## src/rtl/axis_packet_dropper_pkg.sv

```systemverilog
// axis_packet_dropper_pkg: shared FSM encoding and saturating counter helper
package axis_packet_dropper_pkg;
    typedef enum logic [1:0] {SOP, PASS, DROP} state_t;
    function automatic logic [63:0] sat_inc(input logic [63:0] v, input int unsigned w);
        logic [63:0] max_v;
        max_v = (w >= 64) ? '1 : ((64'd1 << w) - 64'd1);
        return (v >= max_v) ? v : v + 64'd1;
    endfunction
endpackage

```

## src/rtl/axis_skid_buffer.sv

```systemverilog
// axis_skid_buffer: two-entry AXI-Stream register slice with registered valid/data and ready
module axis_skid_buffer #(
    parameter int DATA_WIDTH = 64,
    parameter int KEEP_WIDTH = DATA_WIDTH / 8
) (
    input  logic                  clk,
    input  logic                  rstn,
    input  logic [DATA_WIDTH-1:0] s_tdata,
    input  logic [KEEP_WIDTH-1:0] s_tkeep,
    input  logic                  s_tlast,
    input  logic                  s_tvalid,
    output logic                  s_tready,
    output logic [DATA_WIDTH-1:0] m_tdata,
    output logic [KEEP_WIDTH-1:0] m_tkeep,
    output logic                  m_tlast,
    output logic                  m_tvalid,
    input  logic                  m_tready
);
    localparam int W = DATA_WIDTH + KEEP_WIDTH + 1;
    logic [W-1:0] main_q, main_n, skid_q, skid_n, s_beat;
    logic main_v, main_vn, skid_v, skid_vn, s_fire;
    assign s_beat = {s_tlast, s_tkeep, s_tdata};
    assign {m_tlast, m_tkeep, m_tdata} = main_q;
    assign m_tvalid = main_v;
    always_comb begin
        main_n  = main_q;
        main_vn = main_v;
        skid_n  = skid_q;
        skid_vn = skid_v;
        s_fire  = s_tvalid && s_tready;
        if (m_tready || !main_v) begin
            main_vn = skid_v || s_fire;
            main_n  = skid_v ? skid_q : (s_fire ? s_beat : main_q);
            skid_vn = 1'b0;
        end else if (s_fire) begin
            skid_vn = 1'b1;
            skid_n  = s_beat;
        end
    end
    always_ff @(posedge clk or negedge rstn) begin
        if (!rstn) begin
            main_q   <= '0;
            main_v   <= 1'b0;
            skid_q   <= '0;
            skid_v   <= 1'b0;
            s_tready <= 1'b0;
        end else begin
            main_q   <= main_n;
            main_v   <= main_vn;
            skid_q   <= skid_n;
            skid_v   <= skid_vn;
            s_tready <= !skid_vn;
        end
    end
endmodule

```

## src/rtl/axis_packet_dropper.sv

```systemverilog
// axis_packet_dropper: packet-aligned AXI-Stream dropper with stall/discard modes and saturating counters
module axis_packet_dropper
    import axis_packet_dropper_pkg::*;
#(
    parameter int DATA_WIDTH = 64,
    parameter int KEEP_WIDTH = DATA_WIDTH / 8,
    parameter int DISCARD    = 1,
    parameter int CNT_WIDTH  = 32
) (
    input  logic                  clk,
    input  logic                  rstn,
    input  logic                  dropn,
    input  logic                  clr_cnt,
    input  logic [DATA_WIDTH-1:0] s_axis_tdata,
    input  logic [KEEP_WIDTH-1:0] s_axis_tkeep,
    input  logic                  s_axis_tlast,
    input  logic                  s_axis_tvalid,
    output logic                  s_axis_tready,
    output logic [DATA_WIDTH-1:0] m_axis_tdata,
    output logic [KEEP_WIDTH-1:0] m_axis_tkeep,
    output logic                  m_axis_tlast,
    output logic                  m_axis_tvalid,
    input  logic                  m_axis_tready,
    output logic [CNT_WIDTH-1:0]  pass_cnt,
    output logic [CNT_WIDTH-1:0]  drop_cnt,
    output logic                  in_drop
);
    state_t state, state_n;
    logic run, drop_sop, stall, fire, buf_valid, buf_ready, pass_inc, drop_inc;
    always_ff @(posedge clk or negedge rstn) begin
        if (!rstn) begin
            state <= SOP;
            run   <= 1'b0;
        end else begin
            state <= state_n;
            run   <= 1'b1;
        end
    end
    always_comb begin
        state_n       = state;
        drop_sop      = (state == SOP) && !dropn;
        in_drop       = run && ((drop_sop && DISCARD != 0) || state == DROP);
        stall         = drop_sop && DISCARD == 0;
        s_axis_tready = in_drop ? 1'b1 : (!stall && buf_ready);
        buf_valid     = s_axis_tvalid && !in_drop && !stall;
        fire          = s_axis_tvalid && s_axis_tready;
        pass_inc      = fire && s_axis_tlast && !in_drop;
        drop_inc      = fire && s_axis_tlast && in_drop;
        if (fire)
            state_n = s_axis_tlast ? SOP : (in_drop ? DROP : PASS);
    end
    always_ff @(posedge clk or negedge rstn) begin
        if (!rstn) begin
            pass_cnt <= '0;
            drop_cnt <= '0;
        end else if (clr_cnt) begin
            pass_cnt <= '0;
            drop_cnt <= '0;
        end else begin
            if (pass_inc)
                pass_cnt <= CNT_WIDTH'(sat_inc(64'(pass_cnt), CNT_WIDTH));
            if (drop_inc)
                drop_cnt <= CNT_WIDTH'(sat_inc(64'(drop_cnt), CNT_WIDTH));
        end
    end
    axis_skid_buffer #(.DATA_WIDTH(DATA_WIDTH), .KEEP_WIDTH(KEEP_WIDTH)) u_skid (
        .clk      (clk),
        .rstn     (rstn),
        .s_tdata  (s_axis_tdata),
        .s_tkeep  (s_axis_tkeep),
        .s_tlast  (s_axis_tlast),
        .s_tvalid (buf_valid),
        .s_tready (buf_ready),
        .m_tdata  (m_axis_tdata),
        .m_tkeep  (m_axis_tkeep),
        .m_tlast  (m_axis_tlast),
        .m_tvalid (m_axis_tvalid),
        .m_tready (m_axis_tready)
    );
endmodule

```

## config.mk

```make
export PLATFORM = asap7
export DESIGN_NAME = axis_packet_dropper
export DESIGN_NICKNAME = d
export VERILOG_FILES = /design/src/rtl/axis_packet_dropper_pkg.sv /design/src/rtl/axis_skid_buffer.sv /design/src/rtl/axis_packet_dropper.sv
export SDC_FILE = /design/constraint.sdc
export NUM_CORES = 1
export LEC_CHECK = 0
export ABC_AREA = 1
export BUFFER_PORTS_ARGS = -buffer_cell BUFx4_ASAP7_75t_R
export CORE_MARGIN = 2
export CORE_UTILIZATION = 55
export CORNER = BC
export DETAILED_ROUTE_END_ITERATION = 16
export PLACE_DENSITY = 0.79
export SETUP_SLACK_MARGIN = 50.0
export SLEW_MARGIN = 25
export SYNTH_ARGS = -nofsm -noshare
export SYNTH_HDL_FRONTEND = slang
export SYNTH_SLANG_ARGS = --single-unit
```

## constraint.sdc

```tcl
# times in ps, capacitances in fF
create_clock -name clk -period 265 [get_ports clk]
set_input_delay 26.5 -clock clk [delete_from_list [all_inputs] [get_ports clk]]
set_output_delay 26.5 -clock clk [all_outputs]
set_load 5 [all_outputs]
```

## asap7_excerpts/config.mk

```make
# Some lines of asap7/config.mk
# A value set with ?= is a default, which the design's own settings replace.
export DONT_USE_CELLS          = *x1p*_ASAP7* *xp*_ASAP7*
export DONT_USE_CELLS          += SDF* ICG*
export IO_PLACER_H             ?= M4
export IO_PLACER_V             ?= M5
export PLACE_DENSITY ?= 0.60
export MIN_ROUTING_LAYER       ?= M2
export MIN_CLK_ROUTING_LAYER   ?= M4
export MAX_ROUTING_LAYER       ?= M7
```

## asap7_excerpts/tech.lef

```lef
# Some lines of asap7/lef/asap7_tech_1x_201209.lef
LAYER M2
  TYPE ROUTING ;
  DIRECTION HORIZONTAL ;
  WIDTH 0.018 ;
  PITCH 0.045 0.036 ;
END M2
LAYER M3
  TYPE ROUTING ;
  DIRECTION VERTICAL ;
  PITCH 0.036 ;
  WIDTH 0.018 ;
END M3
LAYER M4
  TYPE ROUTING ;
  DIRECTION HORIZONTAL ;
  PITCH 0.048 ;
  WIDTH 0.024 ;
END M4
LAYER M5
  TYPE ROUTING ;
  DIRECTION VERTICAL ;
  PITCH 0.048 ;
  WIDTH 0.024 ;
END M5
LAYER M6
  TYPE ROUTING ;
  DIRECTION HORIZONTAL ;
  PITCH 0.064 ;
  WIDTH 0.032 ;
END M6
LAYER M7
  TYPE ROUTING ;
  DIRECTION VERTICAL ;
  PITCH 0.064 ;
  WIDTH 0.032 ;
  TYPE ROUTING ;
  DIRECTION VERTICAL ;
END M7
# Some lines of asap7/lef/asap7sc7p5t_28_R_1x_220121a.lef
SITE asap7sc7p5t
  CLASS CORE ;
  SIZE 0.054 BY 0.270 ;
END asap7sc7p5t
```

## asap7_excerpts/setRC.tcl

```tcl
# Some lines of asap7/setRC.tcl
# kohm/um and fF/um, for estimates until the routed wires are extracted.
set_layer_rc -layer M2 -resistance 4.62311E-02 -capacitance 1.84542E-01
set_layer_rc -layer M3 -resistance 3.63251E-02 -capacitance 1.53955E-01
set_layer_rc -layer M4 -resistance 2.03083E-02 -capacitance 1.89434E-01
set_layer_rc -layer M5 -resistance 1.93005E-02 -capacitance 1.71593E-01
set_layer_rc -layer M6 -resistance 1.18619E-02 -capacitance 1.76146E-01
set_layer_rc -layer M7 -resistance 1.25311E-02 -capacitance 1.47030E-01
set_wire_rc -signal -resistance 3.23151E-02 -capacitance 1.73323E-01
set_wire_rc -clock -resistance 5.13971E-02 -capacitance 1.44549E-01
```

## asap7_excerpts/cells.lib

```liberty
/* Parts of the Liberty data used for synthesis and timing (excerpt, values as in the source). It
   holds, for a selection of cell families, the type with the most total area after synthesis of the
   first run. Some cells of the worst setup path after synthesis of the first run are included.
   Delay tables are given for some arcs of that path, cut to the rows and columns near its slews and
   loads. All files have the units and conditions of the first. Everything else is left out. */
/* asap7/lib/NLDM/asap7sc7p5t_AO_RVT_FF_nldm_211120.lib.gz */
library (asap7sc7p5t_AO_RVT_FF_nldm_211120) {
  delay_model : table_lookup;
  capacitive_load_unit (1,ff);
  leakage_power_unit : "1pW";
  time_unit : "1ps";
  voltage_unit : "1V";
  input_threshold_pct_fall : 50;
  input_threshold_pct_rise : 50;
  nom_temperature : 0;
  nom_voltage : 0.77;
  output_threshold_pct_fall : 50;
  output_threshold_pct_rise : 50;
  slew_lower_threshold_pct_fall : 10;
  slew_lower_threshold_pct_rise : 10;
  slew_upper_threshold_pct_fall : 90;
  slew_upper_threshold_pct_rise : 90;
  operating_conditions (PVT_0P77V_0C) {
    process : 1;
    temperature : 0;
    voltage : 0.77;
  }
  cell (AO21x1_ASAP7_75t_R) {
    area : 0.08748;
    leakage_power () {
      value : 82.0151;
    }
    pin (Y) {
      direction : output;
      function : "(A1 * A2) + (B)";
    }
    pin (A1) {
      direction : input;
      capacitance : 0.620008;
    }
    pin (A2) {
      direction : input;
      capacitance : 0.634173;
    }
    pin (B) {
      direction : input;
      capacitance : 0.634463;
    }
  }
}
/* asap7/lib/NLDM/asap7sc7p5t_INVBUF_RVT_FF_nldm_220122.lib.gz */
library (asap7sc7p5t_INVBUF_RVT_FF_nldm_211120) {
  lu_table_template (delay_template_7x7_x1) {
    variable_1 : input_net_transition;
    variable_2 : total_output_net_capacitance;
  }
  cell (BUFx6f_ASAP7_75t_R) {
    area : 0.1458;
    pin (Y) {
      direction : output;
      function : "A";
      timing () {
        related_pin : "A";
        timing_sense : positive_unate;
        timing_type : combinational;
        cell_fall (delay_template_7x7_x1) {
          index_1 ("10, 20");
          index_2 ("2.88, 5.76, 11.52, 23.04");
          values ( \
            "13.3651, 14.9841, 17.745, 22.5971", \
            "16.4406, 18.0847, 20.795, 25.6444" \
          );
        }
      }
    }
    pin (A) {
      direction : input;
      capacitance : 1.33316;
    }
  }
  cell (INVx2_ASAP7_75t_R) {
    area : 0.05832;
    pin (Y) {
      direction : output;
      function : "!A";
      timing () {
        related_pin : "A";
        timing_sense : negative_unate;
        timing_type : combinational;
        cell_fall (delay_template_7x7_x1) {
          index_1 ("10, 20");
          index_2 ("2.88, 5.76, 11.52, 23.04");
          values ( \
            "7.70026, 11.1566, 17.8942, 31.1912", \
            "9.84565, 14.151, 21.0103, 34.3626" \
          );
        }
      }
    }
    pin (A) {
      direction : input;
      capacitance : 1.32045;
    }
  }
}
/* asap7/lib/NLDM/asap7sc7p5t_OA_RVT_FF_nldm_211120.lib.gz */
library (asap7sc7p5t_OA_RVT_FF_nldm_211120) {
  lu_table_template (delay_template_7x7_x1) {
    variable_1 : input_net_transition;
    variable_2 : total_output_net_capacitance;
  }
  cell (OA21x2_ASAP7_75t_R) {
    area : 0.10206;
    leakage_power () {
      value : 118.393;
    }
    pin (Y) {
      direction : output;
      function : "(A1 * B) + (A2 * B)";
    }
    pin (A1) {
      direction : input;
      capacitance : 0.618357;
    }
    pin (A2) {
      direction : input;
      capacitance : 0.64849;
    }
    pin (B) {
      direction : input;
      capacitance : 0.636321;
    }
  }
  cell (OAI21x1_ASAP7_75t_R) {
    area : 0.11664;
    pin (Y) {
      direction : output;
      function : "(!A1 * !A2) + (!B)";
      timing () {
        related_pin : "A1";
        timing_sense : negative_unate;
        timing_type : combinational;
        cell_rise (delay_template_7x7_x1) {
          index_1 ("10, 20, 40");
          index_2 ("0.72, 1.44");
          values ( \
            "9.12952, 11.0154", \
            "11.6419, 13.9745", \
            "15.0582, 18.0923" \
          );
        }
      }
    }
    pin (A1) {
      direction : input;
      capacitance : 1.23921;
    }
    pin (A2) {
      direction : input;
      capacitance : 1.07892;
    }
    pin (B) {
      direction : input;
      capacitance : 1.37889;
    }
  }
}
/* asap7/lib/NLDM/asap7sc7p5t_SIMPLE_RVT_FF_nldm_211120.lib.gz */
library (asap7sc7p5t_SIMPLE_RVT_FF_nldm_250407) {
  lu_table_template (delay_template_7x7) {
    variable_1 : input_net_transition;
    variable_2 : total_output_net_capacitance;
  }
  cell (NAND2x1_ASAP7_75t_R) {
    area : 0.08748;
    cell_leakage_power : 73.0228;
    leakage_power () {
      value : 73.0228;
    }
    pin (Y) {
      direction : output;
      function : "(!A) + (!B)";
    }
    pin (A) {
      direction : input;
      capacitance : 1.07898;
    }
    pin (B) {
      direction : input;
      capacitance : 1.08055;
    }
  }
  cell (NOR2x1_ASAP7_75t_R) {
    area : 0.08748;
    cell_leakage_power : 45.8729;
    leakage_power () {
      value : 45.8729;
    }
    pin (Y) {
      direction : output;
      function : "(!A * !B)";
    }
    pin (A) {
      direction : input;
      capacitance : 1.08944;
    }
    pin (B) {
      direction : input;
      capacitance : 1.10419;
    }
  }
  cell (NOR2x2_ASAP7_75t_R) {
    area : 0.1458;
    pin (Y) {
      direction : output;
      function : "(!A * !B)";
      timing () {
        related_pin : "A";
        timing_sense : negative_unate;
        timing_type : combinational;
        cell_fall (delay_template_7x7) {
          index_1 ("20, 40, 80, 160");
          index_2 ("2.88, 5.76, 11.52, 23.04");
          values ( \
            "13.02, 16.8879, 23.7455, 37.2477", \
            "16.8085, 21.8272, 29.9906, 43.7167", \
            "21.8517, 28.4557, 39.1611, 55.9979", \
            "28.6913, 37.2894, 51.4539, 73.5418" \
          );
        }
      }
    }
    pin (A) {
      direction : input;
      capacitance : 2.10831;
    }
    pin (B) {
      direction : input;
      capacitance : 2.22658;
    }
  }
}
/* asap7/lib/NLDM/asap7sc7p5t_SEQ_RVT_FF_nldm_220123.lib */
library (asap7sc7p5t_SEQ_RVT_FF_nldm_220123) {
  cell (DFFASRHQNx1_ASAP7_75t_R) {
    area : 0.37908;
    leakage_power () {
      value : 190.671;
    }
    pin (QN) {
      direction : output;
      function : "IQN";
    }
    pin (CLK) {
      direction : input;
      capacitance : 0.503152;
    }
    pin (D) {
      direction : input;
      capacitance : 0.623429;
    }
    pin (RESETN) {
      direction : input;
      capacitance : 0.802909;
    }
    pin (SETN) {
      direction : input;
      capacitance : 1.16446;
    }
    ff (IQN,IQNN) {
      clear : "!SETN";
      clocked_on : "CLK";
      next_state : "!D";
      preset : "!RESETN";
    }
  }
}
```

== Cells and area after synthesis of the first run, for the excerpt's cell types ==
Instances and area
  DFFASRHQNx1: number 216, total area 81.881 um2
  NOR2x1: number 256, total area 22.395 um2
  NAND2x1: number 240, total area 20.995 um2
  AO21x1: number 148, total area 12.947 um2
  OA21x2: number 88, total area 8.981 um2
  OAI21x1: number 60, total area 6.998 um2
  NOR2x2: number 4, total area 0.583 um2
  BUFx6f: number 2, total area 0.292 um2
  INVx2: number 4, total area 0.233 um2
  other types (14): number 369, total area 31.026 um2
  all cells: number 1387, total area 186.332 um2

== Cell delays on the worst setup path before layout of the first run ==
Ideal clock, no wire load.
Launch
  kind: reg-to-reg
  clock arrival at the launching flip-flop: 0.0 ps
Arc by arc
  DFFASRHQNx1: arc CLK->QN, edge in and out rise->rise, input transition 0.0 ps, fanout 5, load capacitance 6.10 fF, arc delay 55.4 ps, output arrival 55.4 ps
  NOR2x2: arc A->Y, edge in and out rise->fall, input transition 45.8 ps, fanout 4, load capacitance 5.01 fF, arc delay 21.4 ps, output arrival 76.9 ps
  NAND2x2: arc A->Y, edge in and out fall->rise, input transition 24.9 ps, fanout 6, load capacitance 7.79 fF, arc delay 23.1 ps, output arrival 99.9 ps
  NOR2x2: arc A->Y, edge in and out rise->fall, input transition 31.1 ps, fanout 7, load capacitance 8.40 fF, arc delay 23.1 ps, output arrival 123.0 ps
  NAND2x2: arc A->Y, edge in and out fall->rise, input transition 29.4 ps, fanout 6, load capacitance 5.93 fF, arc delay 21.9 ps, output arrival 144.9 ps
  OAI21x1: arc A1->Y, edge in and out rise->fall, input transition 27.0 ps, fanout 1, load capacitance 1.33 fF, arc delay 9.8 ps, output arrival 154.8 ps
  BUFx6f: arc A->Y, edge in and out fall->fall, input transition 12.7 ps, fanout 10, load capacitance 9.47 fF, arc delay 17.6 ps, output arrival 172.3 ps
  NAND2x2: arc B->Y, edge in and out fall->rise, input transition 11.5 ps, fanout 3, load capacitance 3.48 fF, arc delay 11.3 ps, output arrival 183.7 ps
  INVx2: arc A->Y, edge in and out rise->fall, input transition 19.0 ps, fanout 5, load capacitance 6.23 fF, arc delay 14.4 ps, output arrival 198.1 ps
  BUFx6f: arc A->Y, edge in and out fall->fall, input transition 18.8 ps, fanout 10, load capacitance 12.25 fF, arc delay 20.7 ps, output arrival 218.8 ps
  OAI21x1: arc A1->Y, edge in and out fall->rise, input transition 14.0 ps, fanout 1, load capacitance 0.62 fF, arc delay 9.9 ps, output arrival 228.7 ps
End of the path
  data arrival time: 228.7 ps
  data required time: 249.9 ps
  path slack: 21.2 ps

==> results of run 1 <==
cells by family after synthesis:
family / synth area share
simple gates: 0.287
xor+xnor: 0.0189
other cells: 0.000235
buf+inv: 0.0697
compound gates: 0.184
flops: 0.439
timing repair:
item	in CTS	in global routing
resized for setup	30	36
hold buffers	226	0
cloned	2	4
setup buffers	39	70
pin swaps	12	22
endpoints found under the setup margin	206	189
hold endpoints to repair	184	0
final cells by class:
class | instances | area [um^2] | share of cell area
timing repair buffer | 593 | 55.0 | 0.212
clock inverter | 2 | 0.146 | 0.000562
inverter | 172 | 7.74 | 0.0298
multi-input combinational | 927 | 93.4 | 0.360
clock buffer | 45 | 7.76 | 0.0299
timing repair inverter | 2 | 0.117 | 0.000450
tap | 134 | 3.91 | 0.0151
tie | 217 | 9.49 | 0.0366
sequential | 216 | 81.9 | 0.316
power groups by stage:
stage / logic [mW] / registers (mW) / clock network, mW
3_3_place_gp: 1.63 / 1.78 / 0
4_1_cts: 1.76 / 1.77 / 1.23
3_5_place_dp: 1.65 / 1.79 / 0
6_report: 1.83 / 1.78 / 1.23
2_1_floorplan: 1.19 / 1.76 / 0
5_1_grt: 1.90 / 1.80 / 1.27
worst max-delay path by stage:
stage | startpoint | end | slack, ps | cells after the start
after floorplan | pass_cnt[0]$_DFFE_PN0P_ | pass_cnt[21]$_DFFE_PN0P_ | 29 | 10
after global routing | state[0]$_DFFE_PN0P_ | u_skid.skid_q[59]$_DFFE_PN0P_ | 33 | 9
final | u_skid.skid_v$_DFF_PN0_ | u_skid.main_q[47]$_DFFE_PN0P_ | 17 | 4
after global placement | pass_cnt[8]$_DFFE_PN0P_ | pass_cnt[13]$_DFFE_PN0P_ | 24 | 8
after detailed placement | pass_cnt[8]$_DFFE_PN0P_ | pass_cnt[13]$_DFFE_PN0P_ | 19 | 8
after CTS | drop_cnt[2]$_DFFE_PN0P_ | drop_cnt[18]$_DFFE_PN0P_ | 48 | 9
cell usage in the layout, fill, tap and decap left out, types with 24 or more instances in the layout:
cell / instances
BUFx8_ASAP7_75t_R: 33
OA21x2_ASAP7_75t_R: 88
AOI21x1_ASAP7_75t_R: 36
NAND2x2_ASAP7_75t_R: 32
NOR2x1_ASAP7_75t_R: 254
BUFx6f_ASAP7_75t_R: 24
BUFx2_ASAP7_75t_R: 230
AO21x1_ASAP7_75t_R: 148
DFFASRHQNx1_ASAP7_75t_R: 216
INVx1_ASAP7_75t_R: 167
NAND3x1_ASAP7_75t_R: 39
TIEHIx1_ASAP7_75t_R: 217
NAND2x1_ASAP7_75t_R: 214
OAI21x1_ASAP7_75t_R: 60
BUFx3_ASAP7_75t_R: 114
BUFx4_ASAP7_75t_R: 219
stage by stage:
step | utilization | instances | setup slack (ps)
after floorplan | - | 1603 | 29.2
after global placement | 0.669 | 1920 | 23.6
after detailed placement | 0.669 | 1920 | 19.4
after CTS | 0.757 | 2234 | 48.1
after global routing | 0.783 | 2308 | 33.4
final | 0.783 | 2308 | 16.8
layer usage:
layer / track usage / wire, um
M7: 0 / 0
M5: 0.0285 / 210
M4: 0.0293 / 540
M2: 0.236 / 1580
M3: 0.233 / 2470
M6: 0 / 0
state kept, by name (all words and copies together), names as in the netlist:
signal / cells
u_skid.s_tready: 1
pass_cnt: 32
run: 1
u_skid.main_q: 73
state: 2
drop_cnt: 32
u_skid.m_tvalid: 1
u_skid.skid_v: 1
u_skid.skid_q: 73
worst min-delay path: cells and delay by family:
kind                   cells  cell delay (ps)
buffers and inverters      3               40
AND/OR/NAND/NOR            2               22
==> metrics.sh, run 1 <==
LEAKAGE_nW=143
SYNTH_FF_TYPE='DFFASRHQNx1_ASAP7_75t_R'
GRT_MAX_DEGREE=147
GRT_SETUP_UNREPAIRED='yes'
TIMING_WORST_SLEW_PIN_VALUE_PS=285
TIMING.REG2REG.WORST_PATH_DEPTH=4
NETS=2234
R2R_START='u_skid.skid_v$_DFF_PN0_'
WORST_PATH_LARGEST_CELL_DELAY_PS=50
DIEHEIGHT_UM=22.4
ASYNC_FLOP_SHARE=1.00
NUMBER_OF_SLEW_LIMIT_VIOLATIONS_IN_THE_FINAL_REPORT=0
POST-ROUTE-MIN-PERIOD_PS=248
POST-SYNTH-TOP-COUNT-CELL='NOR2x1_ASAP7_75t_R'
CLKPWRFRAC=0.254
INSERTION_DELAY_PS=73
NUMBER_OF_LEVELS_IN_THE_CLOCK_H_TREE=1
SYNTH.CELLS.MOST_FREQUENT='NOR2x1_ASAP7_75t_R, NAND2x1_ASAP7_75t_R, DFFASRHQNx1_ASAP7_75t_R'
WL_UM=4800
CLKSINKCOUNT=216
AREAGROWTHSYNTHTOFINISH_PCT=39.2
SYNTH_TOP_CELLS_BY_AREA='DFFASRHQNx1_ASAP7_75t_R, NOR2x1_ASAP7_75t_R, NAND2x1_ASAP7_75t_R'
FILLERS=1463
FINALHOLDVIOLATIONS=0
CP_DATA_REQUIRED_TIME_PS=334
CTS.REPORTEDPATHS.CLKPINSLEW_PS=13
OUTCOME='complete, no violations'
CLOCK_PATH_BUFFERS=3
FINAL-SETUP-VIOL-COUNT=0
CTS_TREE='built'
FP.DIEW_UM=22.4
YOSYS_WARNINGS=1
ENDPOINT_KIND='flop'
YOSYS.CELL_TYPES.COUNT=23
CP.BUFFERS_INVERTERS=1
POST-SYNTH-TOP-AREA-CELL='DFFASRHQNx1_ASAP7_75t_R'
YOSYS.AREA.TOP_TYPE_SHARE=0.439
HOLD_DEPTH=5
STARTPOINT_CLASS='flop'
FP-ROW-COUNT=67
DR.PASS1.ITERS=5
SYNTH_SEQ_AREA_SHARE=0.439
POWER.DENSITY_CELL_AREA_nW_PER_UM2=18700
HP-CLASS='in2reg'
TIMING.MAX_CAP.VIOLATIONS=0
CRITICAL_PATH.TOP_DELAY_FAMILY='flip-flops'
CLOCK_SKEW_PS=5.62
GP_CONGESTION=0.576
SYNTHESIS.INSTANCES=1387
FINAL_MIN_PERIOD_OVER_CLOCK_PERIOD=0.937
MAPPEDNETLISTAREA_UM2=186
CRITICAL_PATH_MAXIMUM_FANOUT=146
RR_ENDPOINT='u_skid.main_q[47]$_DFFE_PN0P_'
PORT_BUFFERS=218
DP_HPWL_UM=3090
ACHIEVABLE-FREQUENCY_MHz=4030
SWSHARE=0.344
GRT_REMAINING_OVERFLOW=0
INITIAL_UTILIZATION=0.563
ARRIVAL_PS=317
IRDROPWORSTVDD_mV=6.09
GLOBALROUTETOTALUTIL=0.109
DRT-VIAS-PER-INSTANCE=6.63
TRITONCTS.NUM_BUFFERS=26
COMB_POWER_SHARE=0.378
ANTENNADIODECOUNT=0
PWR-SHARE-SEQ=0.368
CPMAXSTAGEDELAYCELL='DFFASRHQNx1_ASAP7_75t_R'
FIN_AREA_UM2=259
INTERNAL_POWER_mW=3.17
DRC=0
FINALPOWER_mW=4.84
POSTSYNTHAREAPERCELL_UM2=0.134
TOTAL_SWITCHING_POWER_mW=1.67
NUM_VIAS=15296
GRT_FIRST_PASS_WIRELENGTH_UM=7290
WORSTHOLDSTART='m_axis_tready'
DRTITER0DRC=270
FLOORPLAN.DIE_AREA_UM2=502
AVGROUTEDWIREPERCELL_UM=2.08
SHARE_OF_LAYOUT_CELLS_ABOVE_DRIVE_STRENGTH_1=0.374
R2R_SLACK_PS=17
CTS_ROOT_BUFFER='BUFx4_ASAP7_75t_R'
SYNTH-SEQ-CELLS=216
FIN_SETUP_TNS_PS=0
GRT_PASS1_VIAS=13934
SLEW_HEADROOM=0.109
TIMING.HOLD.WS_PS=4.06
WORST_HOLD_PATH.ENDPOINT='u_skid.m_tvalid$_DFFE_PN0P_'
CRITICAL_PATH.MOST_COMMON_CELL='AO21x1_ASAP7_75t_R'
ROUTE.ANTENNA.REMAINING_NETS=0
WORSTPATHCELLLIST='BUFx24 -> NOR2x1 -> AO21x1 -> AO21x1'
CRITICAL_PATH_CLASS='reg2reg'
CORE_AREA_UM2=331
PLACEMENT.CELL_AREA_UM2=222
IO-PIN-COUNT=219
Note: power is estimated with default switching activity, not from simulation.
==> inputs of run 2 (changes only) <==
--- a/config.mk
+++ b/config.mk
@@ -11,7 +11,7 @@
 export CORE_UTILIZATION = 55
 export CORNER = BC
 export DETAILED_ROUTE_END_ITERATION = 16
-export PLACE_DENSITY = 0.79
+export PLACE_DENSITY_LB_ADDON = 0.1
 export SETUP_SLACK_MARGIN = 50.0
 export SLEW_MARGIN = 25
 export SYNTH_ARGS = -nofsm -noshare
==> metrics.sh, run 2 (same netlist as run 1, synthesis figures left out) <==
INSERTION_DELAY_PS=75  # about the same
COMB_POWER_SHARE=0.397  # +0.019
ANTENNADIODECOUNT=0  # unchanged
INTERNAL_POWER_mW=3.13  # -1.5%
DRTITER0DRC=249  # -7.8%
DIEHEIGHT_UM=22.4  # unchanged
INITIAL_UTILIZATION=0.563  # unchanged
GP_CONGESTION=0.579  # +0.61%
TIMING_WORST_SLEW_PIN_VALUE_PS=151  # -134 ps
GRT_FIRST_PASS_WIRELENGTH_UM=7170  # -1.6%
OUTCOME='complete, no violations'
FINALPOWER_mW=4.82  # -0.49%
CRITICAL_PATH_CLASS='reg2reg'
WORSTPATHCELLLIST='INVx1 -> NOR2x1 -> NAND2x2 -> NAND2x2 -> AND2x4 -> NOR2x2 -> BUFx6f -> BUFx6f -> BUFx12f -> NOR2x1 -> AO21x1'
AREAGROWTHSYNTHTOFINISH_PCT=39.4  # about the same
WORST_PATH_LARGEST_CELL_DELAY_PS=46  # -4 ps
GRT_MAX_DEGREE=65  # -56%
HP-CLASS='in2reg'
PWR-SHARE-SEQ=0.371  # +0.003
CTS.REPORTEDPATHS.CLKPINSLEW_PS=12  # about the same
CLOCK_PATH_BUFFERS=3  # unchanged
SWSHARE=0.351  # +0.00674
DRT-VIAS-PER-INSTANCE=6.60  # -0.41%
CPMAXSTAGEDELAYCELL='DFFASRHQNx1_ASAP7_75t_R'
CRITICAL_PATH_MAXIMUM_FANOUT=7  # -95%
FINAL-SETUP-VIOL-COUNT=0  # unchanged
CLKPWRFRAC=0.232  # -0.022
CRITICAL_PATH.TOP_DELAY_FAMILY='simple AND/OR/NAND/NOR gates'
R2R_SLACK_PS=44  # +27 ps
TOP_REGS='u_skid.main_q x73, u_skid.skid_q x73'
DR.MAX_LAYER_USED='M5'
NUMBER_OF_SLEW_LIMIT_VIOLATIONS_IN_THE_FINAL_REPORT=0  # unchanged
M2WIRELENGTH_UM=1650  # +4.6%
NETS=2214  # -0.90%
AVGROUTEDWIREPERCELL_UM=2.10  # +1.0%
FP-ROW-COUNT=67  # unchanged
NUM_VIAS=15075  # -1.4%
SHARE_OF_LAYOUT_CELLS_ABOVE_DRIVE_STRENGTH_1=0.374  # about the same
M3WIRELENGTH_UM=2410  # -2.5%
CP_DATA_REQUIRED_TIME_PS=324  # -11 ps
DP_HPWL_UM=3110  # +0.79%
TRITONCTS.NUM_BUFFERS=26  # unchanged
FLOORPLAN.DIE_AREA_UM2=502  # unchanged
IRDROPWORSTVDD_mV=6.60  # +8.3%
GRT_REMAINING_OVERFLOW=0  # unchanged
CLOCK_SKEW_PS=5.51  # -0.119 ps
STARTPOINT_CLASS='flop'
PORT_BUFFERS=218  # unchanged
CP.BUFFERS_INVERTERS=4  # +3
ENDPOINT_KIND='flop'
GRT_SETUP_UNREPAIRED='yes'
M4WIRELENGTH_UM=564  # +4.4%
CTS_TREE='built'
NUMBER_OF_LEVELS_IN_THE_CLOCK_H_TREE=1  # unchanged
ROUTE.ANTENNA.REMAINING_NETS=0  # unchanged
LEAKAGE_nW=142  # -1.3%
GLOBALROUTETOTALUTIL=0.107  # -0.00188
WL_UM=4800  # about the same
FIN_SETUP_TNS_PS=0  # unchanged
GRT_PASS1_VIAS=13726  # -1.5%
DR.PASS1.ITERS=4  # -1
FINAL_CELL_MIX='BUFx2_ASAP7_75t_R, NOR2x1_ASAP7_75t_R, BUFx4_ASAP7_75t_R'
FINAL_MIN_PERIOD_OVER_CLOCK_PERIOD=0.834  # -0.103
SLEW_HEADROOM=0.527  # +0.418
DRC=0  # unchanged
FP.DIEW_UM=22.4  # unchanged
CLKSINKCOUNT=216  # unchanged
CORE_AREA_UM2=331  # unchanged
FINALHOLDVIOLATIONS=0  # unchanged
POST-ROUTE-MIN-PERIOD_PS=221  # -27.3 ps
POWER.DENSITY_CELL_AREA_nW_PER_UM2=18500  # -0.58%
ARRIVAL_PS=280  # -38 ps
CTS_ROOT_BUFFER='BUFx4_ASAP7_75t_R'
LAYOUT.CELLS.MOST_COMMON='BUFx2_ASAP7_75t_R'
ACHIEVABLE-FREQUENCY_MHz=4530  # +12%
TOTAL_SWITCHING_POWER_mW=1.69  # +1.5%
TIMING.MAX_CAP.VIOLATIONS=0  # unchanged
IO-PIN-COUNT=219  # unchanged
-- run 2: layout make-up --
type	count	area, um^2
multi-input cells	928	94.1
flip-flops and latches	216	81.9
fillers	1534	71.5
repair buffers	573	55.2
tie cells	217	9.49
inverters	172	7.80
clock buffers	40	6.71
well taps	134	3.91
clock inverters	3	0.467
repair inverters	1	0.0875
-- run 2: path summary, 6_finish.rpt --
check                                           endpoint                    start  depth (start not counted)
max reg2reg                u_skid.main_q[66]$_DFFE_PN0P_     state[0]$_DFFE_PN0P_                         11
min reg2reg                      drop_cnt[2]$_DFFE_PN0P_  drop_cnt[2]$_DFFE_PN0P_                          1
max in group asynchronous  u_skid.main_q[48]$_DFFE_PN0P_                     rstn                          7
min                        u_skid.skid_q[72]$_DFFE_PN0P_             s_axis_tlast                          4
max                        u_skid.main_q[66]$_DFFE_PN0P_     state[0]$_DFFE_PN0P_                         11
min in group asynchronous  u_skid.main_q[13]$_DFFE_PN0P_                     rstn                          6
-- run 2: through the flow --
step                 util  instance area [um^2]  hold slack [ps]  setup WS [ps]  std cells
global placement    0.670                   222             34.6           14.9       1926
global route        0.784                   260             1.68           36.4       2284
CTS                 0.755                   250             2.93           44.3       2227
detailed placement  0.670                   222             35.5           12.1       1926
finish              0.784                   260             5.61           44.1       2284
floorplan               -                   197             9.60           29.2       1603
-- run 2: power by group through the flow --
| stage | logic [mW] | registers (mW) | clock network [mW] |
|---|---|---|---|
| 2_1_floorplan | 1.19 | 1.76 | 0 |
| 3_3_place_gp | 1.63 | 1.78 | 0 |
| 3_5_place_dp | 1.64 | 1.79 | 0 |
| 4_1_cts | 1.75 | 1.77 | 1.12 |
| 5_1_grt | 1.98 | 1.80 | 1.16 |
| 6_report | 1.91 | 1.79 | 1.12 |
-- run 2: what timing repair did --
action,CTS,global route
gates resized for setup,45,84
hold buffers,227,1
setup buffers,27,39
gates cloned,4,17
setup endpoints to repair,200,203
endpoints found under the hold margin,303,1
pin swaps,9,9
-- run 2: layer usage --
| metal | up-vias | global-route usage |
|---|---|---|
| M6 | 0 | 0 |
| M7 | - | 0 |
| M3 | 1068 | 0.223 |
| M1 | 5603 | - |
| M4 | 182 | 0.0318 |
| M2 | 8222 | 0.239 |
| M5 | 0 | 0.0254 |
-- run 2: worst register-to-register path, delay by kind of cell (launching register included) --
family / cells / stage delay, ps
AND/OR/NAND/NOR: 6 / 88
AO/OA/AOI/OAI: 1 / 13
flip-flops: 1 / 46
buffers and inverters: 4 / 60
==> inputs of run 3 (changes only) <==
==> constraint.sdc (replaced) <==
# times in ps, capacitances in fF
create_clock -name clk -period 220 [get_ports clk]
set_input_delay 22 -clock clk [delete_from_list [all_inputs] [get_ports clk]]
set_output_delay 22 -clock clk [all_outputs]
set_load 5 [all_outputs]
==> metrics.sh, run 3 (same netlist as run 1, synthesis figures left out) <==
ARRIVAL_PS=353  # +73 ps
DRT-VIAS-PER-INSTANCE=7.07  # +7.1%
GRT_REMAINING_OVERFLOW=0  # unchanged
DIEHEIGHT_UM=22.4  # unchanged
SLEW_HEADROOM=-0.173  # -0.700
GRT_SETUP_UNREPAIRED='yes'
NUM_VIAS=18027  # +20%
INITIAL_UTILIZATION=0.563  # unchanged
GP_CONGESTION=0.587  # +1.4%
AREAGROWTHSYNTHTOFINISH_PCT=63.2
PLACEMENT.SETUP.WORST_SLACK_PS=7.95  # -4.17 ps
CTS_ROOT_BUFFER='BUFx4_ASAP7_75t_R'
FLOORPLAN.DIE_AREA_UM2=502  # unchanged
MULTIINPUTGATEAREA_UM2=104  # +11%
TRITONCTS.NUM_BUFFERS=26  # unchanged
FP-ROW-COUNT=67  # unchanged
M2WIRELENGTH_UM=1900  # +15%
GLOBALROUTETOTALUTIL=0.132  # +0.0251
FILLERS=889  # -42%
ROUTE.ANTENNA.REMAINING_NETS=0  # unchanged
FINISH.CELL_COUNT_WITHOUT_FILLERS=2551  # +12%
ENDPOINT_KIND='flop'
HOLD_DEPTH=5  # +1
CP_DATA_REQUIRED_TIME_PS=290  # -34 ps
OUTCOME='finished, violations left'
CORE_AREA_UM2=331  # unchanged
INSERTION_DELAY_PS=76  # about the same
CPMAXSTAGEDELAYCELL='DFFASRHQNx1_ASAP7_75t_R'
ANTENNADIODECOUNT=0  # unchanged
AVGROUTEDWIREPERCELL_UM=2.69  # +28%
LAYOUT_SETUP_WS_PS=-63.0  # -107 ps
FINALHOLDVIOLATIONS=0  # unchanged
CTS_TREE='built'
FINALPOWER_mW=6.77  # +41%
FAILED_CHECKS='slew limit, setup timing'
POST-ROUTE-MIN-PERIOD_PS=283  # +62.1 ps
DP_HPWL_UM=3310  # +6.2%
NUMBER_OF_SLEW_LIMIT_VIOLATIONS_IN_THE_FINAL_REPORT=111  # +111
DRTITER0DRC=420  # +69%
IRDROPWORSTVDD_mV=8.36  # +27%
M4WIRELENGTH_UM=978  # +73%
CRITICAL_PATH_CLASS='reg2reg'
STARTPOINT_CLASS='flop'
PLACEDCELLCOUNT=1990  # +3.3%
CTS.REPORTEDPATHS.CLKPINSLEW_PS=15  # +2 ps
FP.DIEW_UM=22.4  # unchanged
PORT_BUFFERS=218  # unchanged
DRC=0  # unchanged
TIMING_WORST_SLEW_PIN_VALUE_PS=375  # +224 ps
TIMING.MAX_CAP.VIOLATIONS=0  # unchanged
CLKSINKCOUNT=216  # unchanged
FINAL_MIN_PERIOD_OVER_CLOCK_PERIOD=1.29  # +0.453
NUMBER_OF_LEVELS_IN_THE_CLOCK_H_TREE=1  # unchanged
HP-CLASS='in2reg'
CLOCK_SKEW_PS=7.57  # +2.06 ps
GRT_PASS1_VIAS=15333  # +12%
WL_UM=6860  # +43%
IO-PIN-COUNT=219  # unchanged
CRITICAL_PATH.MOST_COMMON_CELL='AO21x1_ASAP7_75t_R'
M3WIRELENGTH_UM=3710  # +54%
NETS=2477  # +12%
FINAL-SETUP-VIOL-COUNT=72  # +72
WORSTPATHCELLLIST='BUFx24 -> NOR2x1 -> AO21x1 -> AO21x1'
SHARE_OF_LAYOUT_CELLS_ABOVE_DRIVE_STRENGTH_1=0.534  # +0.160
GRT_MAX_DEGREE=147  # +130%
LEAKAGE_nW=202  # +42%
LAYOUT.CELLS.MOST_COMMON='BUFx3_ASAP7_75t_R'
WORST_PATH_LARGEST_CELL_DELAY_PS=51  # +6 ps
POWER.DENSITY_CELL_AREA_nW_PER_UM2=22300  # +20%
GRT_FIRST_PASS_WIRELENGTH_UM=8610  # +20%
DR.PASS1.ITERS=4  # unchanged
FINAL_CELL_MIX='BUFx3_ASAP7_75t_R, BUFx2_ASAP7_75t_R, TIEHIx1_ASAP7_75t_R'
TIMING.REG2REG.WORST_PATH_DEPTH=4  # -7
TOP_REGS='u_skid.main_q x73, u_skid.skid_q x73'
FIN_SETUP_TNS_PS=-2851  # -2851 ps
SEQUENTIAL_CELL_AREA_UM2=81.9  # unchanged
CLOCK_PATH_BUFFERS=3  # unchanged
CRITICAL_PATH_MAXIMUM_FANOUT=146  # +139
FIN_UTIL=0.918  # +0.134
ACHIEVABLE-FREQUENCY_MHz=3530  # -22%
==> run 3: changes by cell type in the layout (fill, tap and decap cells not counted), sizes merged <==
cell | previous run | this run
INV | 175 | 176
NAND2 | 247 | 246
BUF | 613 | 881
CKINVDC | 1 | 0
==> run 3: worst max-delay path: cells and delay by family, from the launching register on <==
kind / cells / cell delay, ps
buf+inv: 1 / 28
simple gates: 1 / 42
compound gates: 2 / 42
flops: 1 / 51
==> run 3: timing repair <==
| action | in CTS | in global routing |
|---|---|---|
| gates resized for setup | 234 | 353 |
| setup buffers | 78 | 162 |
| endpoints found under the hold margin | 220 | 4 |
| gates cloned | 33 | 3 |
| hold buffers | 234 | 4 |
| pin swaps | 35 | 38 |
| setup endpoints to repair | 350 | 350 |
==> run 3: layout make-up <==
| cell class | count | area share |
|---|---|---|
| sequential | 216 | 0.269 |
| clock buffer | 46 | 0.0212 |
| clock inverter | 1 | 0.000288 |
| tap | 134 | 0.0129 |
| multi-input combinational | 927 | 0.343 |
| tie | 217 | 0.0312 |
| timing repair buffer | 835 | 0.290 |
| timing repair inverter | 3 | 0.00115 |
| inverter | 172 | 0.0314 |
==> run 3: routing by layer <==
| layer | vias up | GRT usage |
|---|---|---|
| M1 | 6121 | - |
| M2 | 9732 | 0.281 |
| M3 | 1909 | 0.289 |
| M4 | 263 | 0.0387 |
| M5 | 2 | 0.0297 |
| M6 | 0 | 0 |
| M7 | - | 0 |
==> run 3: final timing paths <==
path                                            endpoint                           from  slack [ps]
max                        u_skid.main_q[43]$_DFFE_PN0P_        u_skid.skid_v$_DFF_PN0_         -63
min                        u_skid.skid_q[39]$_DFFE_PN0P_               s_axis_tdata[39]           3
max reg2reg                u_skid.main_q[43]$_DFFE_PN0P_        u_skid.skid_v$_DFF_PN0_         -63
min reg2reg                u_skid.skid_q[72]$_DFFE_PN0P_  u_skid.skid_q[72]$_DFFE_PN0P_          52
max in group asynchronous  u_skid.main_q[69]$_DFFE_PN0P_                           rstn         121
min in group asynchronous  u_skid.main_q[33]$_DFFE_PN0P_                           rstn           9
==> run 3: power breakdown <==
part | switching [mW] | total, mW | internal (mW)
registers | 0.423 | 2.22 | 1.80
logic | 1.51 | 3.26 | 1.75
clock network | 0.572 | 1.29 | 0.722
total | 2.50 | 6.77 | 4.27
==> run 3: through the flow <==
step	hold slack, ps	instance area [um^2]
global placement	39.5	235
global route	-0.344	304
detailed placement	39.5	235
CTS	0.00527	280
finish	2.61	304
floorplan	5.10	207
